File: src/rtl/hzd_pkg.sv
// -----------------------------------------------------------------------------
// hzd_pkg
// Shared types for the ID-stage hazard scoreboard:
//   fwd_sel_e  - two-bit forward-select encoding driven on fwdCtrl per read port
//   hzd_reg_t  - register index as stored in a shadow entry (upper bits zero)
//   shadow_t   - one pipeline shadow entry {valid, wr_reg, wr_en, is_load}
// -----------------------------------------------------------------------------
package hzd_pkg;

    // Shadow entries store indices at a fixed width so the struct can live in
    // the package; the top zero-extends REG_W-wide indices into it, so REG_W
    // must not exceed this value.
    localparam int unsigned HZD_MAX_REG_W = 8;

    typedef logic [HZD_MAX_REG_W-1:0] hzd_reg_t;

    typedef enum logic [1:0] {
        NO_FWD       = 2'b00,
        FWD_FROM_EX  = 2'b01,
        FWD_FROM_MEM = 2'b10,
        FWD_FROM_WB  = 2'b11
    } fwd_sel_e;

    typedef struct packed {
        logic     valid;
        hzd_reg_t wr_reg;
        logic     wr_en;
        logic     is_load;
    } shadow_t;

    localparam shadow_t SHADOW_BUBBLE = '0;

endpackage

File: src/rtl/hzd_port_sel.sv
// -----------------------------------------------------------------------------
// hzd_port_sel
// Forward select and load-use detection for a single ID-stage read port.
// Purely combinational.
// Ports:
//   rd_reg_i   [REG_W-1:0]  source register index
//   rd_en_i                 port reads a register
//   ex_i/mem_i/wb_i         shadow entries of the three downstream stages
//   fwd_sel_o  [1:0]        youngest matching producer, or NO_FWD
//   load_use_o              operand is produced by a load still in EX
// -----------------------------------------------------------------------------
module hzd_port_sel
    import hzd_pkg::*;
#(
    parameter int REG_W = 4
) (
    input  logic [REG_W-1:0] rd_reg_i,
    input  logic             rd_en_i,
    input  shadow_t          ex_i,
    input  shadow_t          mem_i,
    input  shadow_t          wb_i,
    output logic [1:0]       fwd_sel_o,
    output logic             load_use_o
);

    hzd_reg_t rd_ext;
    logic     active;
    logic     hit_ex;
    logic     hit_mem;
    logic     hit_wb;

    // r0 is hard-wired zero, so it never needs (or may take) a forwarded value.
    assign rd_ext  = hzd_reg_t'(rd_reg_i);
    assign active  = rd_en_i && (rd_reg_i != '0);
    assign hit_ex  = ex_i.valid  && ex_i.wr_en  && (ex_i.wr_reg  == rd_ext);
    assign hit_mem = mem_i.valid && mem_i.wr_en && (mem_i.wr_reg == rd_ext);
    assign hit_wb  = wb_i.valid  && wb_i.wr_en  && (wb_i.wr_reg  == rd_ext);

    // NOTE: every output of an always_comb block gets a default first, so no
    // path through the block can leave it unassigned and infer a latch.
    always_comb begin
        fwd_sel_o  = NO_FWD;
        load_use_o = 1'b0;
        if (active) begin
            // Youngest producer wins: EX holds the most recent write.
            if (hit_ex) begin
                fwd_sel_o = FWD_FROM_EX;
            end else if (hit_mem) begin
                fwd_sel_o = FWD_FROM_MEM;
            end else if (hit_wb) begin
                fwd_sel_o = FWD_FROM_WB;
            end
            load_use_o = hit_ex && ex_i.is_load;
        end
    end

    // The load flag only matters in EX; older stages carry it along unused.
    logic unused_load_bits;
    assign unused_load_bits = &{1'b0, mem_i.is_load, wb_i.is_load};

endmodule

File: src/rtl/hazard_scoreboard.sv
// -----------------------------------------------------------------------------
// hazard_scoreboard
// ID-stage hazard unit for an in-order pipeline: forward selects for each
// read port, load-use stall, and a pending-register scoreboard for
// long-latency (mul/div) ops that complete out of band.
// Optional feature macro: HZD_STATS_EN adds a saturating 16-bit stall counter.
// Ports:
//   clk, rst                    clock, synchronous active-high reset
//   id_valid                    ID holds a valid instruction
//   id_rdReg  [NUM_RD*REG_W-1:0] source indices, port i at [i*REG_W +: REG_W]
//   id_rdEn   [NUM_RD-1:0]      per-port read enable
//   id_wrReg, id_wrEn           destination index / destination written
//   id_isLoad, id_isLong        memory load / long-latency op
//   flush                       kill the ID instruction this cycle
//   long_done, long_wrReg       long unit write-back and its destination
//   fwdCtrl   [2*NUM_RD-1:0]    per-port forward select, port i at [2i+1:2i]
//   stall                       hold PC/ID, inject a bubble into EX
//   long_busy                   at least one long op outstanding (registered)
//   stall_cnt [15:0]            cycles with stall=1 (HZD_STATS_EN only)
// -----------------------------------------------------------------------------
module hazard_scoreboard
    import hzd_pkg::*;
#(
    parameter int NUM_RD     = 2,
    parameter int REG_W      = 4,
    parameter int LONG_DEPTH = 2
) (
    input  logic                    clk,
    input  logic                    rst,
    input  logic                    id_valid,
    input  logic [NUM_RD*REG_W-1:0] id_rdReg,
    input  logic [NUM_RD-1:0]       id_rdEn,
    input  logic [REG_W-1:0]        id_wrReg,
    input  logic                    id_wrEn,
    input  logic                    id_isLoad,
    input  logic                    id_isLong,
    input  logic                    flush,
    input  logic                    long_done,
    input  logic [REG_W-1:0]        long_wrReg,
    output logic [2*NUM_RD-1:0]     fwdCtrl,
    output logic                    stall,
    output logic                    long_busy
`ifdef HZD_STATS_EN
    ,
    output logic [15:0]             stall_cnt
`endif
);

    localparam int NUM_REGS = 2 ** REG_W;
    localparam int CNT_W    = $clog2(LONG_DEPTH + 1);
    localparam logic [CNT_W-1:0] CNT_FULL = CNT_W'(LONG_DEPTH);

    shadow_t             ex_q, ex_d, mem_q, wb_q;
    logic [NUM_REGS-1:0] pend_q, pend_d;
    logic [CNT_W-1:0]    out_q, out_d;
    logic                long_busy_q;

    logic [NUM_RD-1:0]   load_use_hit;
    logic                raw_hit;
    logic                waw_hit;
    logic                long_full;
    logic                id_take;
    logic                long_accept;
    logic                done_ok;

    // ---------------- per-port forwarding / load-use ----------------
    for (genvar i = 0; i < NUM_RD; i++) begin : g_port
        hzd_port_sel #(.REG_W(REG_W)) u_port_sel (
            .rd_reg_i   (id_rdReg[i*REG_W +: REG_W]),
            .rd_en_i    (id_rdEn[i]),
            .ex_i       (ex_q),
            .mem_i      (mem_q),
            .wb_i       (wb_q),
            .fwd_sel_o  (fwdCtrl[2*i +: 2]),
            .load_use_o (load_use_hit[i])
        );
    end

    // ---------------- scoreboard hazards ----------------
    always_comb begin
        raw_hit = 1'b0;
        for (int i = 0; i < NUM_RD; i++) begin
            raw_hit = raw_hit
                    | (id_rdEn[i]
                       && (id_rdReg[i*REG_W +: REG_W] != '0)
                       && pend_q[id_rdReg[i*REG_W +: REG_W]]);
        end
    end

    assign waw_hit   = id_wrEn && pend_q[id_wrReg];
    assign long_full = id_isLong && (out_q == CNT_FULL);

    // An empty ID slot never stalls; flush is applied independently of stall.
    assign stall       = id_valid && ((|load_use_hit) || raw_hit || waw_hit || long_full);
    assign id_take     = id_valid && !stall && !flush;
    assign long_accept = id_take && id_isLong && id_wrEn;
    // A completion with nothing outstanding is stale (e.g. issued before a reset).
    assign done_ok     = long_done && (out_q != '0);

    // ---------------- next state ----------------
    always_comb begin
        ex_d = SHADOW_BUBBLE;
        if (id_take) begin
            ex_d.valid   = 1'b1;
            ex_d.wr_reg  = hzd_reg_t'(id_wrReg);
            // Long ops write back through the scoreboard, not the pipeline.
            ex_d.wr_en   = id_wrEn && !id_isLong;
            ex_d.is_load = id_isLoad;
        end

        pend_d = pend_q;
        if (done_ok) begin
            pend_d[long_wrReg] = 1'b0;
        end
        if (long_accept && (id_wrReg != '0)) begin
            pend_d[id_wrReg] = 1'b1;
        end

        out_d = out_q;
        unique case ({long_accept, done_ok})
            2'b10:   out_d = out_q + CNT_W'(1);
            2'b01:   out_d = out_q - CNT_W'(1);
            default: out_d = out_q;
        endcase
    end

    // NOTE: sequential state uses non-blocking assignments so every register
    // samples its pre-edge value, making MEM<=EX and WB<=MEM order-independent.
    always_ff @(posedge clk) begin
        if (rst) begin
            ex_q        <= SHADOW_BUBBLE;
            mem_q       <= SHADOW_BUBBLE;
            wb_q        <= SHADOW_BUBBLE;
            pend_q      <= '0;
            out_q       <= '0;
            long_busy_q <= 1'b0;
        end else begin
            ex_q        <= ex_d;
            mem_q       <= ex_q;
            wb_q        <= mem_q;
            pend_q      <= pend_d;
            out_q       <= out_d;
            // Registered from the next count so it tracks out_q with no lag.
            long_busy_q <= (out_d != '0);
        end
    end

    assign long_busy = long_busy_q;

`ifdef HZD_STATS_EN
    logic [15:0] stall_cnt_q;

    always_ff @(posedge clk) begin
        if (rst) begin
            stall_cnt_q <= '0;
        end else if (stall && (stall_cnt_q != 16'hFFFF)) begin
            stall_cnt_q <= stall_cnt_q + 16'd1;
        end
    end

    assign stall_cnt = stall_cnt_q;
`endif

endmodule

File: config.mk
export PLATFORM = asap7
export DESIGN_NAME = hazard_scoreboard
export DESIGN_NICKNAME = d
export VERILOG_FILES = /design/src/rtl/hzd_pkg.sv /design/src/rtl/hzd_port_sel.sv /design/src/rtl/hazard_scoreboard.sv
export SDC_FILE = /design/constraint.sdc
export NUM_CORES = 1
export LEC_CHECK = 0
export ABC_CLOCK_PERIOD_IN_PS = 940
export BUFFER_PORTS_ARGS = -buffer_cell BUFx2_ASAP7_75t_R
export CAP_MARGIN = 20
export CORE_MARGIN = 2.5
export CORE_UTILIZATION = 50
export CORNER = BC
export CTS_BUF_LIST = BUFx2_ASAP7_75t_R
export DETAILED_ROUTE_END_ITERATION = 8
export GPL_TIMING_DRIVEN = 1
export PLACE_DENSITY = 0.7
export SYNTH_ARGS = -nofsm -noshare
export SYNTH_HDL_FRONTEND = slang
export SYNTH_SLANG_ARGS = --single-unit
File: constraint.sdc
# times in ps, capacitances in fF
create_clock -name clk -period 940 [get_ports clk]
set_input_delay 235 -clock clk [delete_from_list [all_inputs] [get_ports clk]]
set_output_delay 235 -clock clk [all_outputs]
set_load 2 [all_outputs]
; ---- Yosys cells after proc, flatten, opt, wreduce, memory -nomap -nowiden
; Cells that the tools add are included.
[word_totals]
inputBits = 26
wordCells = 100
out_inout_bits = 6
regBits = 50
[classes]
bitwise = 5
n_mux = 24
reduce_logical = 40
eq_ne = 9
addsub = 2
order_cmp = 6
[ops]
columns = cell, n
row1 = equality test 8 x 4 -> 1 bit, 6
row2 = two-way mux 16 bit, 2
row3 = logical AND 1 bit, 27
row4 = < comparator 4 x 5 -> 1 bit (second input constant), 4
row5 = AND 16 bit, 1
row6 = two-way mux 2 bit, 8
row7 = inverter 16 bit, 1
row8 = OR 16 bit, 1
row9 = binary-select mux 1 bit (select 4 bit), 3
row10 = nonzero test 4 bit, 3
row11 = two-way mux 11 bit, 1
row12 = demux 1 bit (select 4 bit), 2
row13 = greater-or-equal comparator 4 x 1 -> 1 bit (second input constant), 2
row14 = two-way mux 1 bit, 7
row15 = equality test 2 bit (second input constant), 2
row16 = case mux 2 bit (2 select lines), 1
row17 = nonzero test 2 bit, 2
row18 = OR reduction 2 bit, 2
row19 = zero test 1 bit, 3
row20 = logical OR 1 bit, 3
row21 = adder 2 x 1 -> 2 bit (second input constant), 1
row22 = equality test 2 x 1 -> 1 bit (second input constant), 1
row23 = subtractor 2 x 1 -> 2 bit (second input constant), 1
row24 = inverter 1 bit, 1
row25 = OR 1 bit, 1

; ---- Depth between registers and ports, before layout
; Gate-level depths: netlist of the first run.
[depth]
ltp_word = 17
ltp_mapped = 10
mapped_depth_nobuf = 7

; ---- Hierarchy
; Synthesis of the first run repeated with hierarchy kept, for this count alone.
[hier_totals]
hier_cells = 363
hier_area_um2 = 42.792
[by_module_without_submodules]
columns = module, area_per_inst_um2, cells_each, instances, seq_area_each_um2
row1 = hazard_scoreboard, 34.394, 293, 1, 11.664
row2 = hzd_port_sel, 4.199, 35, 2, 0.000

; ---- Worst setup path before layout of the first run
; OpenSTA, ideal clock, no wires.
[synth_path]
kind = input -> output
startpoint = input port id_rdReg[7]
endpoint = output port stall
path_buffers = 3
path_slack_ps = 289.7
path_stages = 9
t_arrival_ps = 415.3
required_time_ps = 705.0
cell_sequence = BUFx2 OR4x1 AND2x4 AND3x1 OR5x1 OR5x1 BUFx6f BUFx12f AND2x2
[synth_via]
elab_chain_len = 9
word_cells_on_any_way = 15
cone_classes = eq/ne: 1 / mux: 3 / bitwise: 1 / reduce/logical: 10
[synth_rtl]
columns = element, line
row1 = "start, declared", hazard_scoreboard.sv:31  ; input logic [NUM_RD*REG_W-1:0] id_rdReg,
row2 = branches (longest 5 deep; another with binary-select mux 1 bit (select 4 bit)), --
row3 = logical OR 1 bit (*) (3 in series), hazard_scoreboard.sv:94  ; assign stall = id_valid && ((|load_use_hit) || raw_hit || waw_hit || long_full);
row4 = logical AND 1 bit (*), hazard_scoreboard.sv:94
row5 = "end, declared", hazard_scoreboard.sv:41  ; output logic stall,
; Mark *: on every way between the ends. The select of a mux whose other input is x is not followed.

; ---- Final worst setup path of the first run
[layout_path]
startpoint = input port id_rdReg[4]
endpoint = output port stall
; The elaborated chain is that of the path after synthesis.

==> results list, run 1 <==
* Status: finished clean
- Post-synth top area cell: DFFHQNx1
- Crit path launch type: input pin
- Worst IR Drop VDD: 610 uV
- The H-tree was split into 2 levels.
* Horizontal extent of the die: 13.8 um
* Routed length per instance: 2.07 um
* Total number of vias: 2805
- The design draws 0.000119 W.
- Worst path max stage delay: 68 ps
* M4 Use GR: 1.88%
- For this block, the routed nets add up to 824 um of wire.
* Ant. Diodes: 0
- Using the TritonRoute via totals, the vias-per-cell ratio works out to 7.05.
* Clock latency on the worst-skew pair: 40 ps
- The post-route netlist has 36.0% of its cells at a drive strength greater than 1.
- Counting flops with an async set or reset pin after synthesis yields a share of 0%.
- In this run, post-CTS hold repair placed 0 buffers.
- Synth Register Bits: 38
* Site Rows: 31
* Combined buffer and inverter count along the critical path: 2
* Remaining DRCs: 0
* Ratio of final minimum period to clock period: 76.1%
- The count of buffers added on input and output ports is 31.
- For this run the aggregate overflow at the end of global routing stands at 0.
- The pre-antenna-repair detailed-routing pass consisted of 4 iterations.
- Total CTS buffers: 5
- Setup violations remaining at the end of the flow were counted as 0.
- The setup path with the least slack is of type in -> out.
- Syn. warnings: 1
* Starting utilization of the core area: 52.9%
- In this run, the number of DRC markers left after iteration 0 of detailed routing was 80.
- Total number of nets in the final design: 361
- GR Layer Usage M2: 11.6%
- For this design, the sink count on the clock tree is 38.
- The share of synthesized area in the top cell type comes to 28.6%.
- In this run the remaining antenna-violating nets after routing total 0.
- Core area: 73.2 um2
- TritonCTS built the clock tree.
- Die Span Y: 13.8 um
- Most instantiated library cell after synthesis: DFFHQNx1
- For the final database, setup skew stands at 3.95 ps.
- Global routing consumed, over all layers together, 5.12% of the routing resources.
- The number of global-route vias before repair came to 2588.
* Kind of capture point of the worst setup path: primary output
- The max-slew violation count was 0.
* Busiest layer in global routing: M2
- Entering global routing, the biggest net connects 31 pins.
- Synthesis instantiated 30 different standard cells from the library.
- Worst rel slew slack: 60.6%
- Of all nets on the critical path, the largest fanout is 20.
* Leakage component of the power: 26.0 nW
- Clock transition at the register clock pins on the worst setup and hold paths after CTS: 26 ps
- The tree is rooted in a BUFx2.
- Based on the critical path, the design can be clocked at up to 1400 MHz.
- Area added between synthesis and finish: 6.36%
* Post-CTS setup buffer count: 0
- Leading post-synthesis cells by cell area: DFFHQNx1, OA211x2, XOR2x2
* First-pass GRT wire length: 1.29 mm
* Sequential-to-total area share from yosys stat: 28.6%
- Top post-synthesis cells by count: DFFHQNx1, INVx1, AND2x2
* Max Cap Violations: 0
- Full die area: 191 um2
- Broken down by cell family, the worst path's largest delay share belongs to simple AND/OR/NAND/NOR gates.
- At the worst endpoint, the required time is 705 ps.
* Routability-driven placement congestion ratio: 0.552
* CP Cell Sequence: BUFx2 > XOR2x2 > AND5x1 > AND3x1 > OR5x1 > OR5x1 > AND2x2 > BUFx2
* Worst-path cell with the longest stage delay: OR5x1
* Cells after synthesis: 316
* Number of endpoints with negative hold slack in the final report: 0
- Count of cells resized by post-cts repair: 0
- Worst hold-check path type: reg -> reg
- PwrDens: 2890 nW/um2
- Setup repair after global routing missed its margin: false
- In the synthesized netlist the dominant register cell turns out to be DFFHQNx1.
- M3 Resource Use GR: 10.1%
* WP data arrival: 481 ps
- Maximum count of clock buffers along a single path: 2
* Total nets after synthesis: 342
- Post-synthesis instance area: 38.8 um2
- For this design the top-level I/O count stands at 32.
* Post-route minimum period: 716 ps
- Post-Route Setup TNS: 0 ps
- HPWL after detailed placement: 664 um
- Averaged over all synthesized cells, the footprint is 0.123 um2.
* Slew at the pin with the worst max-slew slack: 126 ps
## state kept, by name (all words and copies together), names as in the netlist
register and flops:
pend_q 16, ex_q 7, out_q 2, wb_q 6, mem_q 6, long_busy 1
## worst register-to-register path: stages, from the launching register on
cell and delay, ps:
DFFHQNx1 55, NAND2x1 9, OA211x2 27, OA21x2 17
OR5x1 31, OR5x1 69, OR5x1 49, AOI21x1 11
## layer usage
metal  wire [um]  vias up
M2           325     1478
M7             0        -
M5            19        0
M1             -     1135
M3           397      176
M4            81       16
M6             0        0
## report_power, final
group          internal (W)  total (W)  switching [W]  leakage (nW)
Combinational     0.0000125  0.0000269      0.0000144          19.4
Clock            0.00000830  0.0000294      0.0000211         0.315
Sequential        0.0000618  0.0000628    0.000000928          6.26
Total             0.0000826   0.000119      0.0000364          26.0
## cells by family (layout without fill, tap and decap cells)
family | Yosys count | count (layout) | share of synthesized area [%]
simple gates | 117 | 117 | 28.2
compound gates | 81 | 81 | 23.3
buf+inv | 55 | 75 | 9.59
flops | 38 | 38 | 28.6
xor+xnor | 25 | 25 | 10.3
## placed cells by master, fill, tap and decap left out
| master | instances |
|---|---|
| OA21x2 | 5 |
| NOR3x1 | 1 |
| AND2x4 | 1 |
| AOI211x1 | 2 |
| DFFHQNx1 | 38 |
| AO221x1 | 4 |
| OAI22x1 | 1 |
| AND5x1 | 3 |
| OR2x2 | 1 |
| AO21x1 | 24 |
| AND2x2 | 27 |
| NAND2x1 | 22 |
| AO32x1 | 4 |
| OR4x1 | 10 |
| INVx1 | 36 |
| NOR2x1 | 22 |
| AOI21x1 | 16 |
| OA31x2 | 1 |
| OR5x1 | 11 |
| OAI21x1 | 2 |
| BUFx2 | 36 |
| XOR2x2 | 16 |
| AND3x1 | 14 |
| INVx2 | 3 |
| OA211x2 | 22 |
| XNOR2x2 | 9 |
| OR3x1 | 5 |
## through the flow
step,instances,setup WS (ps),utilization (%),cell area [um2],hold WS (ps)
final,398,224,56.3,41.2,36.0
after global routing,398,218,56.3,41.2,38.0
after CTS,398,227,56.3,41.2,36.4
after detailed placement,390,227,55.6,40.7,36.4
after global placement,390,229,55.6,40.7,35.4
after floorplan,316,290,-,38.8,34.7
## final timing paths
path	from	endpoint	slack, ps	cells after the start
max reg2reg	pend_q[13]	pend_q[2]	661	7
min	ex_q[10]	mem_q[10]	36	1
max	id_rdReg[4]	stall	224	8
min reg2reg	ex_q[10]	mem_q[10]	36	1
## area by class of cell
| class | instances | area, um2 |
|---|---|---|
| timing repair buffer | 31 | 2.26 |
| clock buffer | 5 | 0.365 |
| clock inverter | 3 | 0.175 |
| multi-input combinational | 223 | 24.0 |
| tap | 62 | 1.81 |
| sequential | 38 | 11.1 |
| inverter | 36 | 1.57 |
| fill | 439 | 32.0 |
(Power assumes the default switching activity.)
==> run 2: changes to the inputs <==
--- a/config.mk
+++ b/config.mk
@@ -5,7 +5,7 @@
 export SDC_FILE = /design/constraint.sdc
 export NUM_CORES = 1
 export LEC_CHECK = 0
-export ABC_CLOCK_PERIOD_IN_PS = 940
+export ABC_CLOCK_PERIOD_IN_PS = 644
 export BUFFER_PORTS_ARGS = -buffer_cell BUFx2_ASAP7_75t_R
 export CAP_MARGIN = 20
 export CORE_MARGIN = 2.5
@@ -14,7 +14,7 @@
 export CTS_BUF_LIST = BUFx2_ASAP7_75t_R
 export DETAILED_ROUTE_END_ITERATION = 8
 export GPL_TIMING_DRIVEN = 1
-export PLACE_DENSITY = 0.7
+export PLACE_DENSITY = 0.73
 export SYNTH_ARGS = -nofsm -noshare
 export SYNTH_HDL_FRONTEND = slang
 export SYNTH_SLANG_ARGS = --single-unit
==> constraint.sdc (replaced) <==
# times in ps, capacitances in fF
create_clock -name clk -period 644 [get_ports clk]
set_input_delay 161 -clock clk [delete_from_list [all_inputs] [get_ports clk]]
set_output_delay 161 -clock clk [all_outputs]
set_load 2 [all_outputs]
==> results list, run 2 (synthesized netlist as in run 1, its figures left out) <==
- Finish-stage setup viols: 0 (unchanged)
* Fin Clk Skew: 3.78 ps (was 3.95 ps)
- Clock transition at the register clock pins on the worst setup and hold paths after CTS: 28 ps (was 26 ps)
* Sum of overflow across all layers after global routing: 0 (unchanged)
- The peak fanout along the critical path was 20 (unchanged).
- Remaining DRCs: 0 (unchanged)
- Combined flip-flop and latch cell area: 11.1 um2 (unchanged)
* Root buf cell: BUFx2 (unchanged)
- Slew at the pin with the worst max-slew slack: 123 ps (was 126 ps)
- The area of combinational cells with multiple inputs is 24.0 um2 (unchanged).
* Clock latency on the worst-skew pair: 40 ps (about the same)
* Count of H-tree levels built during CTS: 2 (unchanged)
- The cell type of the slowest stage on the worst timing path is OR4x1 (was OR5x1).
- Post-route total power: 0.000176 W (was 0.000119 W)
- Of the available clock period, the critical path in the final layout requires 84.7%.
* Number of nets with antenna violations after routing: 0 (unchanged)
* Kind of capture point of the worst setup path: primary output (unchanged)
* Worst IR Drop VDD: 1150 uV (was 610 uV)
* Total global routing track utilization: 5.10% (was 5.12%)
- The total number of vias came to 2788 (was 2805).
- CP Cell Sequence: BUFx2 > OR4x1 > AND2x4 > AND3x1 > OR5x1 > OR5x1 > BUFx3 > AND2x2 > BUFx2 (was BUFx2 > XOR2x2 > AND5x1 > AND3x1 > OR5x1 > OR5x1 > AND2x2 > BUFx2).
- Number of endpoints with negative hold slack in the final report: 0 (unchanged)
* Largest register by flop count: pend_q (unchanged)
* Max Cap Violations: 0 (unchanged)
- Post-Route Setup TNS: 0 ps (unchanged)
- The start-to-end type of the worst setup path is in -> out (unchanged).
- Largest net degree at the start of global routing: 31 (unchanged)
- Number of hold-repair buffers added at the cts stage: 0 (unchanged)
* Worst hold-check path type: reg -> reg (unchanged)
- Horizontal extent of the die: 13.8 um (unchanged)
- Post-route minimum period: 545 ps
- Length of the first detailed-routing pass in iterations: 4 (unchanged)
- Top-level port count: 32 (unchanged)
- Via count of the first global-routing pass: 2578 (was 2588)
- The average detailed-routed wire length per instance came to 2.06 um (was 2.07 um).
- Core area: 73.2 um2 (unchanged)
- The count of nets after finishing is 362 (was 361).
- Maximum achievable frequency: 1830 MHz
* Leading cell types in the layout, fill and taps excluded: DFFHQNx1, INVx1, BUFx2 (unchanged)
- Site Rows: 31 (unchanged)
* Reg2Reg Capture Point: pend_q[3] (was pend_q[2])
- The power density relative to cell area came to 4240 nW/um2 (was 2890 nW/um2).
- First-pass GRT wire length: 1.28 mm (was 1.29 mm)
- Number of cells traversed by the worst register-to-register path: 8 (was 7)
- The biggest cell delay along the critical path is 35 ps (was 68 ps).
- Post-CTS setup buffer count: 0 (unchanged)
* Final routed wirelength across all metal layers: 823 um (was 824 um)
- Largest registers: pend_q: 16 flops, ex_q: 7 flops (unchanged).
* Die Span Y: 13.8 um (unchanged)
- The most common cell after layout, fill and taps aside is DFFHQNx1 (unchanged).
- The required time of the critical path is 483 ps (was 705 ps).
- The number of DRC markers in iteration 0 is 106 (was 80).
- The via density per instance was 6.99 (was 7.05).
- Setup repair after global routing missed its margin: false (unchanged).
- The die area was 191 um2 (unchanged).
- The TritonCTS clock tree was done (unchanged).
- Leakage component of the power: 26.1 nW (was 26.0 nW)
- Ratio of cells with drive above 1 in the final layout: 36.2% (was 36.0%)
* Launching instance or port of the critical path: id_rdReg[4] (unchanged)
- WP data arrival: 384 ps (was 481 ps)
* Maximum count of clock buffers along a single path: 2 (unchanged)
- The start of the worst register-to-register path is ex_q[3] (was pend_q[13]).
- Number of fill cells in the layout: 400 (was 439)
- The area added between synthesis and finish is 6.66% (was 6.36%).
- The count of cells resized by post-cts repair was 0 (unchanged).
- Total number of clock tree sinks: 38 (unchanged)
* Count of pins over their slew limit: 0 (unchanged)
* Worst-case register-to-register setup slack: 383 ps (was 661 ps)
- HPWL after detailed placement: 659 um (was 664 um)
- Starting utilization of the core area: 52.9% (unchanged)
- Total CTS buffers: 5 (unchanged)
* Number of port buffers: 31 (unchanged)
- Ant. Diodes: 0 (unchanged)
- The timing endpoint of the critical path is stall (unchanged).
- Routability-driven placement congestion ratio: 0.558 (was 0.552)
- Crit path launch type: input pin (unchanged)
- The tightest slew margin relative to the limit was 61.4% (was 60.6%).
* Flip-flop count of the largest register after layout: 16 (unchanged)
* Status: finished clean (unchanged)
## run 2: changes by cell type in the layout (fill, tap and decap cells not counted), sizes merged
cell / change
BUF: +1
## run 2: layer usage
metal  wire length (um)  global-route usage, %  up-vias
M1                    -                      -     1137
M7                    0                      0        -
M6                    0                      0        0
M2                  353                   11.8     1470
M5                   15                   1.21        0
M3                  371                   9.72      167
M4                   82                   1.98       14
## run 2: final cells by class
type | instances | share of cell area, %
inverter | 36 | 3.81
clock buffer | 5 | 0.882
timing repair buffer | 32 | 5.68
tap | 62 | 4.37
clock inverter | 3 | 0.494
multi-input combinational | 223 | 58.0
sequential | 38 | 26.8
## run 2: metrics by stage
stage	hold WS (ps)	cell area [um2]	utilization [%]	std cells	setup slack, ps
3_5_place_dp	36.4	40.8	55.7	391	102
6_report	36.9	41.3	56.5	399	98.8
2_1_floorplan	34.7	38.8	-	316	142
3_3_place_gp	35.5	40.8	55.7	391	105
4_1_cts	37.1	41.3	56.5	399	102
5_1_grt	38.8	41.3	56.5	399	94.0
## run 2: report_power, final
| group | switching [W] | internal, W | leakage, nW |
|---|---|---|---|
| logic | 0.0000213 | 0.0000187 | 19.5 |
| registers | 0.00000134 | 0.0000903 | 6.26 |
| clock network | 0.0000313 | 0.0000126 | 0.348 |
| total | 0.0000539 | 0.000122 | 26.1 |
## run 2: worst min path at each step
stage | startpoint | endpoint | slack (ps) | cells past startpoint
final | mem_q[1] | wb_q[1] | 37 | 1
after global routing | ex_q[10] | mem_q[10] | 39 | 1
after CTS | ex_q[10] | mem_q[10] | 37 | 1
after detailed placement | mem_q[1] | wb_q[1] | 36 | 1
after global placement | mem_q[10] | wb_q[10] | 35 | 1
after floorplan | mem_q[10] | wb_q[10] | 35 | 1
## run 2: critical path: cells and delay by family
kind / cells / cell delay, ps
simple gates: 6 / 142
buf+inv: 3 / 72
==> run 3: changes to the inputs <==
--- a/config.mk
+++ b/config.mk
@@ -5,7 +5,7 @@
 export SDC_FILE = /design/constraint.sdc
 export NUM_CORES = 1
 export LEC_CHECK = 0
-export ABC_CLOCK_PERIOD_IN_PS = 644
+export ABC_CLOCK_PERIOD_IN_PS = 495
 export BUFFER_PORTS_ARGS = -buffer_cell BUFx2_ASAP7_75t_R
 export CAP_MARGIN = 20
 export CORE_MARGIN = 2.5
==> constraint.sdc (replaced) <==
# times in ps, capacitances in fF
create_clock -name clk -period 495 [get_ports clk]
set_input_delay 123.75 -clock clk [delete_from_list [all_inputs] [get_ports clk]]
set_output_delay 123.75 -clock clk [all_outputs]
set_load 2 [all_outputs]
==> results list, run 3 (synthesized netlist as in run 1, its figures left out) <==
* WP data arrival: 315 ps (was 384 ps)
- The leakage component of the power is 26.1 nW (about the same).
* Status: finished clean (unchanged)
* Critical-path maximum fanout: 20 (unchanged)
- Maximum achievable frequency: 2280 MHz
- The worst hold path class was reg -> reg (unchanged).
- Subtracting the final worst setup slack from the clock period gives 438 ps.
- The total setup violations reported at the end of the flow is 0 (unchanged).
- PwrDens: 5500 nW/um2 (was 4240 nW/um2)
* Crit path launch type: input pin (unchanged)
- The number of DRC markers in iteration 0 came to 111 (was 106).
* Length of the first detailed-routing pass in iterations: 4 (unchanged)
- The post-route DRC violation count was 0 (unchanged).
- Horizontal extent of the die: 13.8 um (unchanged)
* HPWL after detailed placement: 653 um (was 659 um)
- The net switching share of the total power came to 29.9% (was 30.7%).
* Root buf cell: BUFx2 (unchanged)
* Switching power: 0.0000681 W (was 0.0000539 W)
- Core area: 73.2 um2 (unchanged)
- The average detailed-routed wire length per instance came to 2.07 um (was 2.06 um).
- The number of hold-slack violations in the final timing report came to 0 (unchanged).
- The standard-cell row count was 31 (unchanged).
- The post-route clock skew came to 3.62 ps (was 3.78 ps).
* Starting utilization of the core area: 52.9% (unchanged)
- Area added between synthesis and finish: 6.62% (was 6.66%)
* Setup repair after global routing missed its margin: false (unchanged)
- Clock Power Share: 24.7% (was 25.0%)
- The number of buffers inserted for hold repair after clock tree synthesis came to 0 (unchanged).
- The largest net degree at the start of global routing is 31 (unchanged).
* Final core occ: 56.5% (about the same)
- Total number of nets in the final design: 362 (unchanged)
* Total number of vias: 2856 (was 2788)
- Flip-flop count of the largest register after layout: 16 (unchanged)
* Routability-driven placement congestion ratio: 0.568 (was 0.558)
- The insertion delay to the later sink of the worst-skew pair was 39 ps (was 40 ps).
- The number of global-route vias before repair came to 2531 (was 2578).
- The combinational cell fraction of total power is 22.9% (was 22.8%).
* Kind of capture point of the worst setup path: primary output (unchanged)
* Maximum count of clock buffers along a single path: 2 (unchanged)
- Worst rel slew slack: 61.7% (was 61.4%)
- Full die area: 191 um2 (unchanged)
- Count of H-tree levels built during CTS: 2 (unchanged)
- Ratio of final minimum period to clock period: 88.5%
* Count of pins over their slew limit: 0 (unchanged)
* WL M4: 93 um (was 82 um)
- Vias per std cell: 7.16 (was 6.99)
- The final routed wirelength across all metal layers came to 826 um (was 823 um).
- The clock-pin slew reported for the worst setup and hold paths after clock tree synthesis is 28 ps (about the same).
- The post-CTS repair timing setup buffer count is 0 (unchanged).
* Total number of clock tree sinks: 38 (unchanged)
* Number of port buffers: 31 (unchanged)
* Flop pwr share: 52.4% (was 52.2%)
* Max Cap Violations: 0 (unchanged)
- The actual transition at the worst max-transition pin was 122 ps (was 123 ps).
- Type of the worst setup path: in -> out (unchanged)
* M2 wire length: 347 um (was 353 um)
- The TritonCTS clock tree is done (unchanged).
- The number of antenna repair diodes was 0 (unchanged).
- The number of top-level pins came to 32 (unchanged).
- The most common cell after layout, fill and taps aside is DFFHQNx1 (unchanged).
* Largest register by flop count: pend_q (unchanged)
- Worst IR Drop VDD: 1300 uV (was 1150 uV)
* Largest registers: pend_q: 16 flops, ex_q: 7 flops (unchanged)
- Total CTS buffers: 5 (unchanged)
- The wire length of the first global-routing pass was 1.30 mm (was 1.28 mm).
* Leading cell types in the layout, fill and taps excluded: DFFHQNx1, BUFx2, INVx1 (was DFFHQNx1, INVx1, BUFx2)
* Die Span Y: 13.8 um (unchanged)
- Number of fill cells in the layout: 439 (was 400)
* Data required time of the critical path: 371 ps (was 483 ps)
* Post-Route Setup TNS: 0 ps (unchanged)
- Sum of overflow across all layers after global routing: 0 (unchanged)
* Count of cells resized by post-cts repair: 0 (unchanged)
- The remaining number of nets flagged by the antenna check after routing is 0 (unchanged).
- The total global-route track usage is 5.18% (was 5.10%).
- The share of post-route cells with drive strength above 1 is 36.2% (unchanged).
- The total internal power came to 0.000159 W (was 0.000122 W).
* Routed length on M3: 366 um (was 371 um)
## run 3: cell types whose count changed in the layout (fill, tap and decap cells not counted), sizes merged
cell,previous run,this run
BUF,37,38
INV,39,38
## run 3: worst paths after layout
| path | cells past startpoint | start | endpoint | slack [ps] |
|---|---|---|---|---|
| hold reg to reg | 1 | ex_q[10] | mem_q[10] | 35 |
| setup reg to reg | 8 | ex_q[3] | pend_q[12] | 230 |
| hold / removal | 1 | ex_q[10] | mem_q[10] | 35 |
| setup / recovery | 8 | id_rdReg[4] | stall | 57 |
## run 3: layout make-up
| type | instances | area, um2 | area share (%) |
|---|---|---|---|
| clock buffers | 6 | 0.437 | 1.06 |
| clock inverters | 2 | 0.117 | 0.282 |
| inverters | 36 | 1.57 | 3.81 |
| multi-input cells | 223 | 24.0 | 58.0 |
| flip-flops and latches | 38 | 11.1 | 26.8 |
| well taps | 62 | 1.81 | 4.37 |
| repair buffers | 32 | 2.35 | 5.68 |
## run 3: through the flow
stage               cells  total power, W  hold WS, ps  area, um2  setup WS [ps]
floorplan             316        0.000172         34.7       38.8           67.2
global placement      391        0.000175         35.5       40.8           57.6
detailed placement    391        0.000176         35.9       40.8           57.4
CTS                   399        0.000228         36.1       41.3           56.5
global route          399        0.000235         37.7       41.3           49.7
finish                399        0.000227         34.8       41.3           56.7
## run 3: routing by layer
metal	part of all wire [%]	track usage [%]	vias to the layer above
M3	44	9.24	182
M5	2.2	1.19	0
M7	0	0	-
M2	42	12.6	1520
M4	11	2.21	17
M1	-	-	1137
M6	0	0	0
## run 3: power by group through the flow
stage,sequential [W],clock [W],combinational (W)
6_report,0.000119,0.0000561,0.0000521
5_1_grt,0.000119,0.0000607,0.0000545
4_1_cts,0.000119,0.0000566,0.0000521
3_5_place_dp,0.000124,0,0.0000519
3_3_place_gp,0.000124,0,0.0000515
2_1_floorplan,0.000124,0,0.0000485
## run 3: worst max-delay path: stages
cell    delay, ps
BUFx2          34
XOR2x2         28
AND5x1         18
AND3x1         14
OR5x1          30
OR5x1          33
AND2x2         17
BUFx2          15
